==> src/rtl/apb_mem_slave_param_if.sv <==
// ---------------------------------------------------------------------------
// apb_mem_slave_param_if
//
// Bus bundle for the parametrised APB memory slave. It carries the APB3/APB4
// style setup/access handshake between one bus master and one slave.
//
// Signals:
//   address      byte address (PADDR)
//   select       slave select (PSEL)
//   enable       access phase (PENABLE)
//   write_en     1 = write, 0 = read (PWRITE)
//   write_data   write data (PWDATA)
//   strobe       byte-lane write enables (PSTRB)
//   ready        transfer complete (PREADY)
//   slave_error  transfer error (PSLVERR), meaningful only while ready=1
//   read_data    read data (PRDATA), meaningful only while ready=1
//
// Modports:
//   master  drives the request side and observes the response
//   slave   observes the request side and drives the response
// ---------------------------------------------------------------------------
interface apb_mem_slave_param_if #(
  parameter int ADDR_WIDTH = 32,
  parameter int DATA_WIDTH = 32
);

  logic [ADDR_WIDTH-1:0]   address;
  logic                    select;
  logic                    enable;
  logic                    write_en;
  logic [DATA_WIDTH-1:0]   write_data;
  logic [DATA_WIDTH/8-1:0] strobe;
  logic                    ready;
  logic                    slave_error;
  logic [DATA_WIDTH-1:0]   read_data;

  modport master (
    output address, select, enable, write_en, write_data, strobe,
    input  ready, slave_error, read_data
  );

  modport slave (
    input  address, select, enable, write_en, write_data, strobe,
    output ready, slave_error, read_data
  );

endinterface

==> src/rtl/apb_mem_slave_param.sv <==
// ---------------------------------------------------------------------------
// apb_mem_slave_param
//
// Parametrised APB memory-mapped slave: a word-addressed storage array of
// DEPTH words of DATA_WIDTH bits, mapped at BASE_ADDR, behind the APB
// setup/access handshake. Each transfer takes one setup cycle, WAIT_STATES
// ready-low cycles and one access cycle. Writes honour byte strobes.
// Out-of-range or misaligned accesses complete with slave_error=1 and never
// touch the array.
//
// Ports:
//   clock   in   system clock, rising edge
//   reset   in   synchronous, active-high reset
//   bus     slave modport of apb_mem_slave_param_if (address, select,
//           enable, write_en, write_data, strobe in; ready, slave_error,
//           read_data out)
//
// Parameters:
//   DATA_WIDTH   data bus width in bits, multiple of 8, >= 8
//   ADDR_WIDTH   byte address width
//   DEPTH        number of words, power of 2, >= 2
//   BASE_ADDR    byte address of word 0, aligned to DATA_WIDTH/8
//   WAIT_STATES  ready-low cycles per transfer, 0..15
//
// Build option:
//   APB_MEM_CLEAR_ON_RESET_EN  when defined, every word is cleared to zero on
//                              a reset edge; otherwise the array keeps its
//                              contents across reset.
// ---------------------------------------------------------------------------
module apb_mem_slave_param #(
  parameter int                    DATA_WIDTH  = 32,
  parameter int                    ADDR_WIDTH  = 32,
  parameter int                    DEPTH       = 32,
  parameter logic [ADDR_WIDTH-1:0] BASE_ADDR   = '0,
  parameter int                    WAIT_STATES = 0
) (
  input logic                  clock,
  input logic                  reset,
  apb_mem_slave_param_if.slave bus
);

  localparam int LANES = DATA_WIDTH / 8;
  localparam int LSB   = $clog2(LANES);
  localparam int IDX_W = $clog2(DEPTH);

  // Low address bits that must be zero for a word-aligned access; empty
  // (all zero) for an 8-bit data bus, where every byte address is aligned.
  localparam logic [ADDR_WIDTH-1:0] ALIGN_MASK =
    ADDR_WIDTH'((64'd1 << LSB) - 64'd1);

  localparam logic [3:0] WAIT_LOAD = 4'(WAIT_STATES);

  typedef enum logic [1:0] {
    ST_IDLE,
    ST_WAIT,
    ST_ACCESS
  } state_t;

  // With no wait states the setup phase goes straight to the access phase.
  localparam state_t FIRST_STATE = (WAIT_STATES > 0) ? ST_WAIT : ST_ACCESS;

  state_t state;
  state_t state_next;
  logic [3:0] count;
  logic [3:0] count_next;

  // Request attributes captured in the setup phase; later changes on the bus
  // are deliberately ignored for the rest of the transfer.
  logic [IDX_W-1:0] idx_q;
  logic             write_q;
  logic [LANES-1:0] strobe_q;
  logic             err_q;

  logic [DATA_WIDTH-1:0] mem [DEPTH];

  // -------------------------------------------------------------------------
  // Address decode for the setup phase
  // -------------------------------------------------------------------------
  logic [ADDR_WIDTH-1:0] offset;
  logic [ADDR_WIDTH-1:0] word_idx;
  logic                  setup_err;

  always_comb begin
    // The subtraction wraps for addresses below BASE_ADDR; that case is
    // flagged separately so the wrapped offset is never used.
    offset    = bus.address - BASE_ADDR;
    word_idx  = offset >> LSB;
    setup_err = (bus.address < BASE_ADDR)
             || (word_idx >= ADDR_WIDTH'(DEPTH))
             || ((offset & ALIGN_MASK) != '0);
  end

  logic setup_phase;
  logic access_phase;

  assign setup_phase  = bus.select & ~bus.enable;
  assign access_phase = bus.select &  bus.enable;

  // -------------------------------------------------------------------------
  // Next-state and output decode
  // -------------------------------------------------------------------------
  logic latch_en;
  logic ready_c;
  logic do_write;

  always_comb begin
    // NOTE: every signal driven here gets a default first, so no path can
    // leave it unassigned and infer a latch.
    state_next = state;
    count_next = count;
    latch_en   = 1'b0;
    ready_c    = 1'b0;
    do_write   = 1'b0;

    unique case (state)
      ST_IDLE: begin
        if (setup_phase) begin
          latch_en   = 1'b1;
          count_next = WAIT_LOAD;
          state_next = FIRST_STATE;
        end
      end

      ST_WAIT: begin
        if (access_phase) begin
          count_next = count - 4'd1;
          // The cycle that consumes the last wait state hands over to the
          // access cycle, giving exactly WAIT_STATES ready-low cycles.
          if (count == 4'd1) begin
            state_next = ST_ACCESS;
          end
        end else begin
          // Master dropped the transfer: abandon it without writing.
          state_next = ST_IDLE;
        end
      end

      ST_ACCESS: begin
        ready_c    = access_phase;
        do_write   = access_phase & write_q & ~err_q;
        // Returning to IDLE lets a setup phase in the very next cycle start
        // the following transfer with no gap.
        state_next = ST_IDLE;
      end

      default: begin
        state_next = ST_IDLE;
      end
    endcase
  end

  assign bus.ready       = ready_c;
  assign bus.slave_error = ready_c & err_q;
  assign bus.read_data   = (ready_c && !err_q && !write_q) ? mem[idx_q] : '0;

  // -------------------------------------------------------------------------
  // State register and request capture
  // -------------------------------------------------------------------------
  always_ff @(posedge clock) begin
    // NOTE: sequential state uses non-blocking assignments so every register
    // samples the pre-edge values regardless of statement order.
    if (reset) begin
      state    <= ST_IDLE;
      count    <= '0;
      idx_q    <= '0;
      write_q  <= 1'b0;
      strobe_q <= '0;
      err_q    <= 1'b0;
    end else begin
      state <= state_next;
      count <= count_next;
      if (latch_en) begin
        idx_q    <= word_idx[IDX_W-1:0];
        write_q  <= bus.write_en;
        strobe_q <= bus.strobe;
        err_q    <= setup_err;
      end
    end
  end

  // -------------------------------------------------------------------------
  // Storage array
  // -------------------------------------------------------------------------
`ifdef APB_MEM_CLEAR_ON_RESET_EN
  always_ff @(posedge clock) begin
    if (reset) begin
      for (int i = 0; i < DEPTH; i++) begin
        mem[i] <= '0;
      end
    end else if (do_write) begin
      for (int b = 0; b < LANES; b++) begin
        if (strobe_q[b]) begin
          mem[idx_q][b*8 +: 8] <= bus.write_data[b*8 +: 8];
        end
      end
    end
  end
`else
  // NOTE: the array has no reset term so it can map onto plain RAM; only the
  // write is blocked while reset is high, so a reset edge never stores data.
  always_ff @(posedge clock) begin
    if (!reset && do_write) begin
      for (int b = 0; b < LANES; b++) begin
        if (strobe_q[b]) begin
          mem[idx_q][b*8 +: 8] <= bus.write_data[b*8 +: 8];
        end
      end
    end
  end
`endif

endmodule
==> src/flat_wrapper.sv <==
// flat-port wrapper written by rule: the top's interface ports become plain ports
module apb_mem_slave_param_flat 
#(
  parameter int                    DATA_WIDTH  = 32,
  parameter int                    ADDR_WIDTH  = 32,
  parameter int                    DEPTH       = 32,
  parameter logic [ADDR_WIDTH-1:0] BASE_ADDR   = '0,
  parameter int                    WAIT_STATES = 0
)
  (clock, reset, bus_address, bus_select, bus_enable, bus_write_en, bus_write_data, bus_strobe, bus_ready, bus_slave_error, bus_read_data);
  apb_mem_slave_param_if #(.ADDR_WIDTH(ADDR_WIDTH), .DATA_WIDTH(DATA_WIDTH)) bus_i ();
  input logic clock;
  input logic reset;
  input wire logic [$bits(bus_i.address)-1:0] bus_address;
  input wire logic [$bits(bus_i.select)-1:0] bus_select;
  input wire logic [$bits(bus_i.enable)-1:0] bus_enable;
  input wire logic [$bits(bus_i.write_en)-1:0] bus_write_en;
  input wire logic [$bits(bus_i.write_data)-1:0] bus_write_data;
  input wire logic [$bits(bus_i.strobe)-1:0] bus_strobe;
  output wire logic [$bits(bus_i.ready)-1:0] bus_ready;
  output wire logic [$bits(bus_i.slave_error)-1:0] bus_slave_error;
  output wire logic [$bits(bus_i.read_data)-1:0] bus_read_data;
  assign bus_i.address = bus_address;
  assign bus_i.select = bus_select;
  assign bus_i.enable = bus_enable;
  assign bus_i.write_en = bus_write_en;
  assign bus_i.write_data = bus_write_data;
  assign bus_i.strobe = bus_strobe;
  assign bus_ready = bus_i.ready;
  assign bus_slave_error = bus_i.slave_error;
  assign bus_read_data = bus_i.read_data;
  apb_mem_slave_param #(.DATA_WIDTH(DATA_WIDTH), .ADDR_WIDTH(ADDR_WIDTH), .DEPTH(DEPTH), .BASE_ADDR(BASE_ADDR), .WAIT_STATES(WAIT_STATES)) u_core (.clock(clock), .reset(reset), .bus(bus_i));
endmodule
==> config.mk <==
export PLATFORM = ihp-sg13g2
export DESIGN_NAME = apb_mem_slave_param_flat
export DESIGN_NICKNAME = d
export VERILOG_FILES = /design/src/rtl/apb_mem_slave_param_if.sv /design/src/rtl/apb_mem_slave_param.sv /design/src/flat_wrapper.sv
export SDC_FILE = /design/constraint.sdc
export NUM_CORES = 1
export LEC_CHECK = 0
export ABC_CLOCK_PERIOD_IN_PS = 1750
export BUFFER_PORTS_ARGS = -buffer_cell sg13g2_buf_4
export CORE_UTILIZATION = 59
export DETAILED_ROUTE_END_ITERATION = 12
export PLACE_DENSITY = 0.91
export RECOVER_POWER = 50
export SKIP_CTS_REPAIR_TIMING = 1
export SYNTH_ARGS = -nofsm -noshare
export SYNTH_HDL_FRONTEND = slang
export SYNTH_SLANG_ARGS = --single-unit
export TNS_END_PERCENT = 100
==> constraint.sdc <==
create_clock -name clock -period 1.75 [get_ports clock]
set_input_delay 0.0875 -clock clock [delete_from_list [all_inputs] [get_ports clock]]
set_output_delay 0.0875 -clock clock [all_outputs]
set_load 0.03 [all_outputs]
==> out/qor.csv, run 1 <==
stage,metric,value,unit
sta,worst hold slack,0.0931,ns
routing,initial drt markers,2972,
clocking,htree depth,5,
routing,Vias,33800,
logic_synthesis,post-synthesis instance total,3359,
floorplan,I/O pin total,107,
power,Comb pwr share,3.8,%
routing,drt drc,0,
clocking,Clock Latency Late Sink,0.42,ns
logic_synthesis,mapped cell area,0.0913,sq mm
worst_hold_path,worst min-delay path category,in2reg,
cells_and_area,share of post-route cells with drive strength above 1,15.7,%
floorplan,Die Wd,428,um
routing,DR vias/cell,7.01,
floorplan,# Taps,0,
sta,setup_tns,-154.37,ns
routing,Final ANT Viol Nets,0,
clocking,CTS Buffer Depth,4,
logic_synthesis,syn_area_per_cell,27.2,sq um
global_route,pin count of the biggest net entering global routing,17,
floorplan,initial core utilization,59.7,%
logic_synthesis,cell taking the most area after synthesis,dfrbpq_1,
floorplan,Die H,428,um
sta,Final setup viols,1014,
global_route,Total GRT Usage,13.1,%
placement,number of port buffers,106,
sta,Final WS setup,-0.397,ns
logic_synthesis,"Distinct cells, synth",33,
global_route,first-pass GRT wire length,275000,um
setup_path,"Max FO, Critical Path",7,
global_route,initial antenna violation count,0,
floorplan,die area,0.183,sq mm
logic_synthesis,number of synthesized register bits,1041,
placement,Post-DP HPWL,131000,um
power,Clock power frac,40.1,%
run,max cap viols,0,
sta,Clock Skew,0.0200,ns
setup_path,Worst Setup Path Type,reg2out,
clocking,CTS tree,done,
setup_path,"slowest stage delay, CP",0.28,ns
run_status,failing checks,"max-fanout violations, negative setup slack",
placement,gpl congestion,0.494,
sta,max-fanout violation count,1,
power,Leak Pwr,3.70,uW
logic_synthesis,Synth area leaders,"dfrbpq_1, mux2_1, mux4_1",
routing,TritonRoute pass-1 iters,6,
worst_hold_path,beginning of the worst hold path,bus_select,
cells_and_area,Area Growth Syn to Fin,20.9,%
sta,final hold vios,0,
clocking,clock root cell,buf_16,
sta,Max-slew headroom,78.3,%
sta,fin crit period,2.15,ns
placement,Place WS,-0.0355,ns
setup_path,"Cell Chain, Critical Path",buf_8 > buf_4 > mux4_1 > nor3_1 > nor4_2 > buf_2 > o21ai_1 > a221oi_1 > buf_4,
setup_path,worst reg2reg path startpoint,u_core.state[1],
cells_and_area,Util after Layout,72.2,%
routing,Metal3 wire len,84300,um
sta,Tcrit/Tclk final,123,%
setup_path,critical path required time,1.66,ns
cells_and_area,Inserted Diodes,0,
sta,highest clock rate,466,MHz
logic_synthesis,top-area cell type share of the netlist area,55.9,%
run_status,outcome,"complete, but fails checks",
setup_path,Worst Path Arrival,2.06,ns
routing,Metal2 WL,109000,um
clocking,Worst-path clk slew,0.03,ns
sta,RSZ-0062 raised after global routing,true,
power,switching part of the total power,15.6,%
floorplan,area of the core,0.153,sq mm
setup_path,"most used cell, CP",buf_4,
sta,worst slew pin tran,0.544,ns
setup_path,CP max-delay cell,nor4_2,
routing,Metal4 wire length,17300,um
global_route,global route overflow,0,
global_route,vias in the first global route,32600,
power,P_int,48600,uW
clocking,Num CTS Buffers,180,
setup_path,crit end category,primary output,
clocking,# clock sinks,1041,
logic_synthesis,synth warn,1,
routing,final wirelength,211000,um
power,NetSw,8950,uW
routing,DR WL/cell,43.7,um
power,pwr/cell area,521,mW/mm^2
power,Reg power frac,56.1,%
floorplan,Row Count,103,
sta,Final Max Slew Viols,0,
logic_synthesis,post-synthesis sequential area ratio,55.9,%
setup_path,startpoint types,flop,
cells_and_area,Nets,4901,
logic_synthesis,top_reg_cell synth,dfrbpq_1,
power,Max VDD drop,12.7,mV
[path summary, 6_finish.rpt]
check | end | slack, ns | depth (start not counted)
max | bus_read_data[2] | -0.40 | 9
max reg2reg | u_core.mem[6][21] | -0.34 | 9
min | u_core.strobe_q[2] | 0.09 | 4
min reg2reg | u_core.mem[13][17] | 0.31 | 1
[sequential cells by signal, summed over array words and instances, names as in the netlist, named ones only]
register	count
u_core.err_q	1
u_core.idx_q	5
u_core.mem	1024
u_core.state	1
u_core.strobe_q	4
u_core.write_q	1
[cell usage after synthesis (8+ instances only)]
master       n
buf_1      149
nand2_1     67
nor2b_1     16
buf_8      138
buf_2       58
a22oi_1     41
a21oi_1     30
nand2_2     81
inv_1       25
nor2_2      57
buf_4       56
nand3_1     18
nor4_1      21
nor2_1      31
a221oi_1    27
dfrbpq_1  1041
and2_1       9
mux4_1     236
mux2_1    1076
nand2b_1    43
o21ai_1     62
buf_16       8
nor3_1      53
[critical path, delay by kind of cell (launching register included)]
| kind | cells | cell delay (ns) |
|---|---|---|
| compound gates | 2 | 0.30 |
| buf+inv | 4 | 0.57 |
| flops | 1 | 0.22 |
| mux | 1 | 0.21 |
| simple gates | 2 | 0.35 |
[power groups by stage]
stage | combinational, uW | sequential (uW) | clock [uW]
2_1_floorplan | 1280 | 32500 | 0
3_3_place_gp | 1730 | 32500 | 0
3_5_place_dp | 1750 | 32500 | 0
4_1_cts | 1780 | 32300 | 22700
5_1_grt | 2290 | 32300 | 23800
6_report | 2190 | 32300 | 23000
[cell usage in the layout (no fill, tap or decap), types with 20 or more instances in the layout]
cell type | synthesis | final
buf_4 | 56 | 130
dlygate4sd3_1 | 0 | 47
tiehi | 1 | 1041
o21ai_1 | 62 | 62
nor2_1 | 31 | 27
nand2_1 | 67 | 63
nand2_2 | 81 | 85
mux2_1 | 1076 | 1076
buf_8 | 138 | 102
a221oi_1 | 27 | 27
dfrbpq_1 | 1041 | 1036
nor3_1 | 53 | 47
mux4_1 | 236 | 236
buf_1 | 149 | 234
a21oi_1 | 30 | 20
buf_2 | 58 | 120
buf_16 | 8 | 207
nor2_2 | 57 | 61
inv_1 | 25 | 24
a22oi_1 | 41 | 41
nand2b_1 | 43 | 39
[metrics by stage]
stage                     total power [uW]  instances  area [sq um]
after floorplan                      33800       4399         98800
after global placement               34300       4540         98400
after detailed placement             34300       4540         98400
after CTS                            56800       4725        107000
after global routing                 58300       4831        110000
final                                57500       4831        110000
[routing by layer]
layer / track usage, % / up-vias / share of wire [%]
Metal1: - / 15200 / -
Metal2: 32.7 / 16700 / 52
Metal3: 20.2 / 1970 / 40
Metal4: 0.791 / 64 / 8.2
Metal5: 0 / - / 0.34
[logic make-up after synthesis]
| kind of cell | count (synthesis) | share of synthesized area, % |
|---|---|---|
| multiplexers | 1312 | 31.2 |
| flip-flops | 1041 | 55.9 |
| buffers and inverters | 434 | 6.77 |
| AND/OR/NAND/NOR | 410 | 4.25 |
| AO/OA/AOI/OAI | 161 | 1.85 |
| other | 1 | 0.00795 |
[cell type report]
class                           instances  area, sq um
Clock buffer                          184         8350
Clock inverter                          1         5.44
Fill cell                            5276        42500
Inverter                               25          140
Multi-Input combinational cell       1883        34400
Sequential cell                      1041        51000
Tie cell                             1041         7560
Timing Repair Buffer                  656         8890
Power figures use the tool's default switching activity.
==> inputs of run 2 (changes only) <==
==> constraint.sdc (replaced) <==
create_clock -name clock -period 1.75 [get_ports clock]
set_input_delay 0.0875 -clock clock [delete_from_list [all_inputs] [get_ports clock]]
set_output_delay 0.0875 -clock clock [all_outputs]
set_load 0.005 [all_outputs]
==> out/qor.csv, run 2 (synthesis gave the netlist of run 1 again) <==
stage,metric,value,unit
run_status,outcome,"complete, but fails checks",
run_status,failing checks,"max-fanout violations, negative setup slack",
placement,number of port buffers,106,
setup_path,capture point of the worst reg-to-reg path,u_core.mem[29][2],
cells_and_area,fillers,5386,
global_route,global route overflow,0,
global_route,first-pass GRT wire length,273000,um
routing,drt drc,0,
sta,final hold vios,0,
global_route,Total GRT Usage,13.0,%
setup_path,critical path required time,1.66,ns
routing,Vias,32700,
routing,Final ANT Viol Nets,0,
placement,gpl congestion,0.496,
clocking,# clock sinks,1041,
routing,initial drt markers,2666,
clocking,CTS tree,done,
setup_path,r2r setup slk,0.03,ns
sta,Clock Skew,0.0163,ns
global_route,most used routing layer,Metal2,
setup_path,"Max FO, Critical Path",6,
floorplan,Die Wd,428,um
routing,final wirelength,200000,um
clocking,Worst-path clk slew,0.02,ns
sta,Tcrit/Tclk final,116,%
setup_path,crit end category,primary output,
sta,Final WS setup,-0.282,ns
global_route,initial antenna violation count,1,
floorplan,initial core utilization,59.7,%
cells_and_area,biggest regs,"u_core.mem x1024, u_core.idx_q x5, u_core.strobe_q x4",
routing,TritonRoute pass-1 iters,5,
floorplan,area of the core,0.153,sq mm
floorplan,die area,0.183,sq mm
floorplan,Row Count,103,
clocking,clock root cell,buf_16,
clocking,CTS Buffer Depth,4,
worst_hold_path,worst min-delay path category,in2reg,
placement,dpl cells,4528,
worst_hold_path,Min-Delay Endpoint,u_core.state[1],
setup_path,Worst Setup Path Type,reg2out,
power,Max VDD drop,13.5,mV
floorplan,Die H,428,um
clocking,htree depth,5,
sta,worst slew pin tran,0.455,ns
cells_and_area,share of post-route cells with drive strength above 1,15.3,%
worst_hold_path,worst hold stages,4,
global_route,pin count of the biggest net entering global routing,17,
sta,RSZ-0062 raised after global routing,true,
floorplan,I/O pin total,107,
cells_and_area,final cell count without fillers,4794,
cells_and_area,"commonest non-fill, non-tap cell in the layout",mux2_1,
sta,Final Max Slew Viols,0,
sta,max-fanout violation count,1,
routing,DR WL/cell,41.7,um
global_route,Metal3 GRT Util,19.9,%
cells_and_area,Inserted Diodes,0,
sta,Max-slew headroom,81.9,%
placement,Place WS,-0.150,ns
clocking,Clock Latency Late Sink,0.42,ns
cells_and_area,most frequent cells in the layout,"mux2_1, tiehi, dfrbpq_1",
cells_and_area,max FFs per register,1024,
sta,highest clock rate,492,MHz
routing,DR vias/cell,6.82,
setup_path,worst reg2reg path startpoint,u_core.state[1],
run,max cap viols,0,
sta,fin crit period,2.03,ns
setup_path,Worst Path Arrival,1.94,ns
sta,Final setup viols,32,
floorplan,# Taps,0,
global_route,global routing usage on Metal4,0.975,%
global_route,vias in the first global route,32500,
worst_hold_path,beginning of the worst hold path,bus_enable,
setup_path,R2R cell count,8,
cells_and_area,Top reg by flops,u_core.mem,
power,Leak Pwr,3.72,uW
cells_and_area,Nets,4864,
placement,Post-DP HPWL,131000,um
global_route,Metal2 global-route usage,32.4,%
power,pwr/cell area,524,mW/mm^2
clocking,Num CTS Buffers,180,
setup_path,startpoint types,flop,
cells_and_area,Area Growth Syn to Fin,19.9,%
## run 2: metal layers
metal	up-vias	wire length, um
Metal4	71	14100
Metal5	-	1310
Metal2	15900	103000
Metal3	1652	81400
Metal1	15100	-
## run 2: metrics by stage
step                      total power [uW]  setup TNS [ns]  util (%)  hold slack, ns  area (sq um)
after floorplan                      33800               0         -           0.191         98800
after global placement               34300          -0.474      64.3           0.258         98200
after detailed placement             34300          -0.543      64.3           0.265         98200
after CTS                            56800          -14.27      69.7          -0.233        107000
after global routing                 58200          -10.56      71.6          0.0177        109000
final                                57300           -4.99      71.6          0.0719        109000
## run 2: worst max-delay path by stage
stage	depth (start not counted)	slack (ns)	to	start
after global routing	10	-0.46	bus_read_data[3]	u_core.state[1]
final	10	-0.28	bus_read_data[3]	u_core.state[1]
after global placement	9	-0.13	bus_read_data[3]	u_core.state[1]
after floorplan	10	0.56	u_core.mem[10][0]	u_core.state[1]
after detailed placement	9	-0.15	bus_read_data[3]	u_core.state[1]
after CTS	8	-0.64	bus_read_data[22]	u_core.state[1]
## run 2: worst max-delay path, cell delays in order, from the launching register on
cell and delay [ns]:
dfrbpq_1 0.19, nand3_1 0.09, buf_4 0.11, or3_1 0.19
buf_8 0.12, buf_8 0.09, nor4_2 0.21, buf_1 0.14
o21ai_1 0.09, a221oi_1 0.15, buf_4 0.15
## run 2: power breakdown
part           internal [uW]  total, uW  switching, uW
registers              32300      32300           18.7
logic                    969       2100           1130
clock network          15300      23000           7650
total                  48500      57300           8810
## run 2: area by class of cell
cell class | count | area [sq um] | area share (%)
Clock inverter | 1 | 5.44 | 0.00497
Clock buffer | 184 | 8350 | 7.63
Tie cell | 1041 | 7560 | 6.91
Multi-Input combinational cell | 1883 | 34400 | 31.4
Sequential cell | 1041 | 51000 | 46.6
Inverter | 25 | 136 | 0.124
Timing Repair Buffer | 619 | 7970 | 7.29
==> inputs of run 3 (changes only) <==
==> constraint.sdc (replaced) <==
create_clock -name clock -period 1.75 [get_ports clock]
set_input_delay 0.525 -clock clock [delete_from_list [all_inputs] [get_ports clock]]
set_output_delay 0.525 -clock clock [all_outputs]
set_load 0.005 [all_outputs]
==> out/qor.csv, run 3 (synthesis gave the netlist of run 1 again) <==
stage,metric,value,unit
run_status,outcome,"complete, but fails checks",
run_status,failing checks,"max-fanout violations, negative setup slack",
cells_and_area,share of post-route cells with drive strength above 1,17.8,%
setup_path,startpoint types,flop,
sta,max-fanout violation count,1,
clocking,Num CTS Buffers,180,
setup_path,Worst Setup Path Type,reg2out,
power,Max VDD drop,6.71,mV
global_route,first-pass GRT wire length,296000,um
sta,final hold vios,0,
worst_hold_path,Min-Delay Endpoint,u_core.strobe_q[2],
placement,number of port buffers,106,
worst_hold_path,worst hold stages,3,
placement,Place WS,-0.578,ns
global_route,vias in the first global route,34300,
cells_and_area,Nets,5002,
cells_and_area,most frequent cells in the layout,"mux2_1, tiehi, dfrbpq_1",
sta,Tcrit/Tclk final,143,%
sta,worst slew pin tran,0.413,ns
sta,Final Max Slew Viols,0,
clocking,Worst-path clk slew,0.03,ns
cells_and_area,biggest regs,"u_core.mem x1024, u_core.idx_q x5, u_core.strobe_q x4",
routing,Final ANT Viol Nets,0,
setup_path,CP max-delay cell,a221oi_1,
worst_hold_path,worst min-delay path category,in2reg,
sta,highest clock rate,400,MHz
clocking,Clock Latency Late Sink,0.41,ns
power,Leak Pwr,3.61,uW
placement,Area after DPL,0.103,sq mm
setup_path,"Cell Chain, Critical Path",buf_8 > buf_8 > buf_8 > buf_2 > mux2_1 > nor3_1 > nor4_1 > o21ai_1 > a221oi_1 > buf_2 > buf_8,
setup_path,R2R cell count,10,
sta,Final setup viols,451,
global_route,Total GRT Usage,14.2,%
setup_path,capture point of the worst reg-to-reg path,u_core.mem[26][29],
floorplan,area of the core,0.153,sq mm
routing,final wirelength,217000,um
clocking,clock root cell,buf_16,
sta,worst hold slack,0.283,ns
routing,TritonRoute pass-1 iters,5,
sta,RSZ-0062 raised after global routing,true,
cells_and_area,Top reg by flops,u_core.mem,
global_route,global route overflow,0,
clocking,# clock sinks,1041,
setup_path,"delay-heaviest family, CP",buffers and inverters,
routing,initial drt markers,3093,
floorplan,Die H,428,um
routing,drt drc,0,
run,max cap viols,0,
routing,Vias,34400,
sta,fin crit period,2.50,ns
setup_path,worst reg2reg path startpoint,u_core.state[1],
setup_path,r2r setup slk,-0.16,ns
setup_path,worst path bufs/invs,6,
sta,Max-slew headroom,83.5,%
global_route,initial antenna violation count,0,
floorplan,Die Wd,428,um
floorplan,I/O pin total,107,
floorplan,# Taps,0,
power,pwr/cell area,512,mW/mm^2
routing,DR WL/cell,44.0,um
setup_path,Worst Path Arrival,1.97,ns
worst_hold_path,beginning of the worst hold path,bus_strobe[2],
setup_path,"slowest stage delay, CP",0.21,ns
setup_path,"Max FO, Critical Path",8,
cells_and_area,Area Growth Syn to Fin,23.3,%
setup_path,critical path required time,1.22,ns
clocking,htree depth,5,
routing,DR vias/cell,6.97,
cells_and_area,"commonest non-fill, non-tap cell in the layout",mux2_1,
sta,Final WS setup,-0.748,ns
power,Design Power,57700,uW
cells_and_area,post-route cell area,0.113,sq mm
cells_and_area,max FFs per register,1024,
clocking,CTS tree,done,
setup_path,"most used cell, CP",buf_8,
sta,setup_tns,-37.77,ns
floorplan,Row Count,103,
placement,gpl congestion,0.515,
clocking,CTS Buffer Depth,4,
placement,Post-DP HPWL,138000,um
setup_path,crit end category,primary output,
cells_and_area,Inserted Diodes,0,
floorplan,initial core utilization,59.7,%
floorplan,die area,0.183,sq mm
global_route,pin count of the biggest net entering global routing,17,
sta,Clock Skew,0.0146,ns
==> run 3: cell count changes in the layout (fill, tap and decap cells not counted), sizes merged <==
cell / change
dlygate4sd2: +1
buf: +185
dlygate4sd3: -48
==> run 3: area by class of cell <==
type | instances | area, sq um
timing repair buffer | 757 | 11100
sequential | 1041 | 51000
clock inverter | 1 | 5.44
multi-input combinational | 1883 | 34400
fill | 5092 | 40300
tie | 1041 | 7560
inverter | 25 | 145
clock buffer | 184 | 8350
==> run 3: worst max path at each step <==
stage | depth (start not counted) | startpoint | slack [ns] | end
finish | 11 | flop | -0.75 | bus_read_data[31]
global route | 10 | flop | -0.85 | bus_read_data[31]
CTS | 10 | flop | -0.93 | bus_read_data[31]
detailed placement | 9 | bus_select | -0.58 | bus_read_data[31]
global placement | 11 | bus_select | -0.57 | bus_read_data[23]
floorplan | 8 | bus_select | -0.02 | bus_read_data[30]
==> run 3: metal layers <==
metal,global-route usage (%),up-vias,wire length [um]
Metal5,0.152,-,445
Metal4,1.30,49,16800
Metal2,36.0,17000,114000
Metal3,20.9,1920,86300
Metal1,-,15300,-
==> run 3: worst min-delay path, cell delays in order <==
cell and delay, ns:
buf_4 0.06, nand2_1 0.03, a21oi_1 0.05
==> run 3: where the power goes <==
group	switching [uW]	internal, uW
registers	18.1	32300
logic	1210	978
clock network	7880	15300
total	9100	48600
==> run 3: per-stage QoR <==
step	utilization, %	instances
after floorplan	-	4399
after global placement	67.6	4733
after detailed placement	67.6	4733
after CTS	73.1	4918
after global routing	73.6	4932
final	73.6	4932
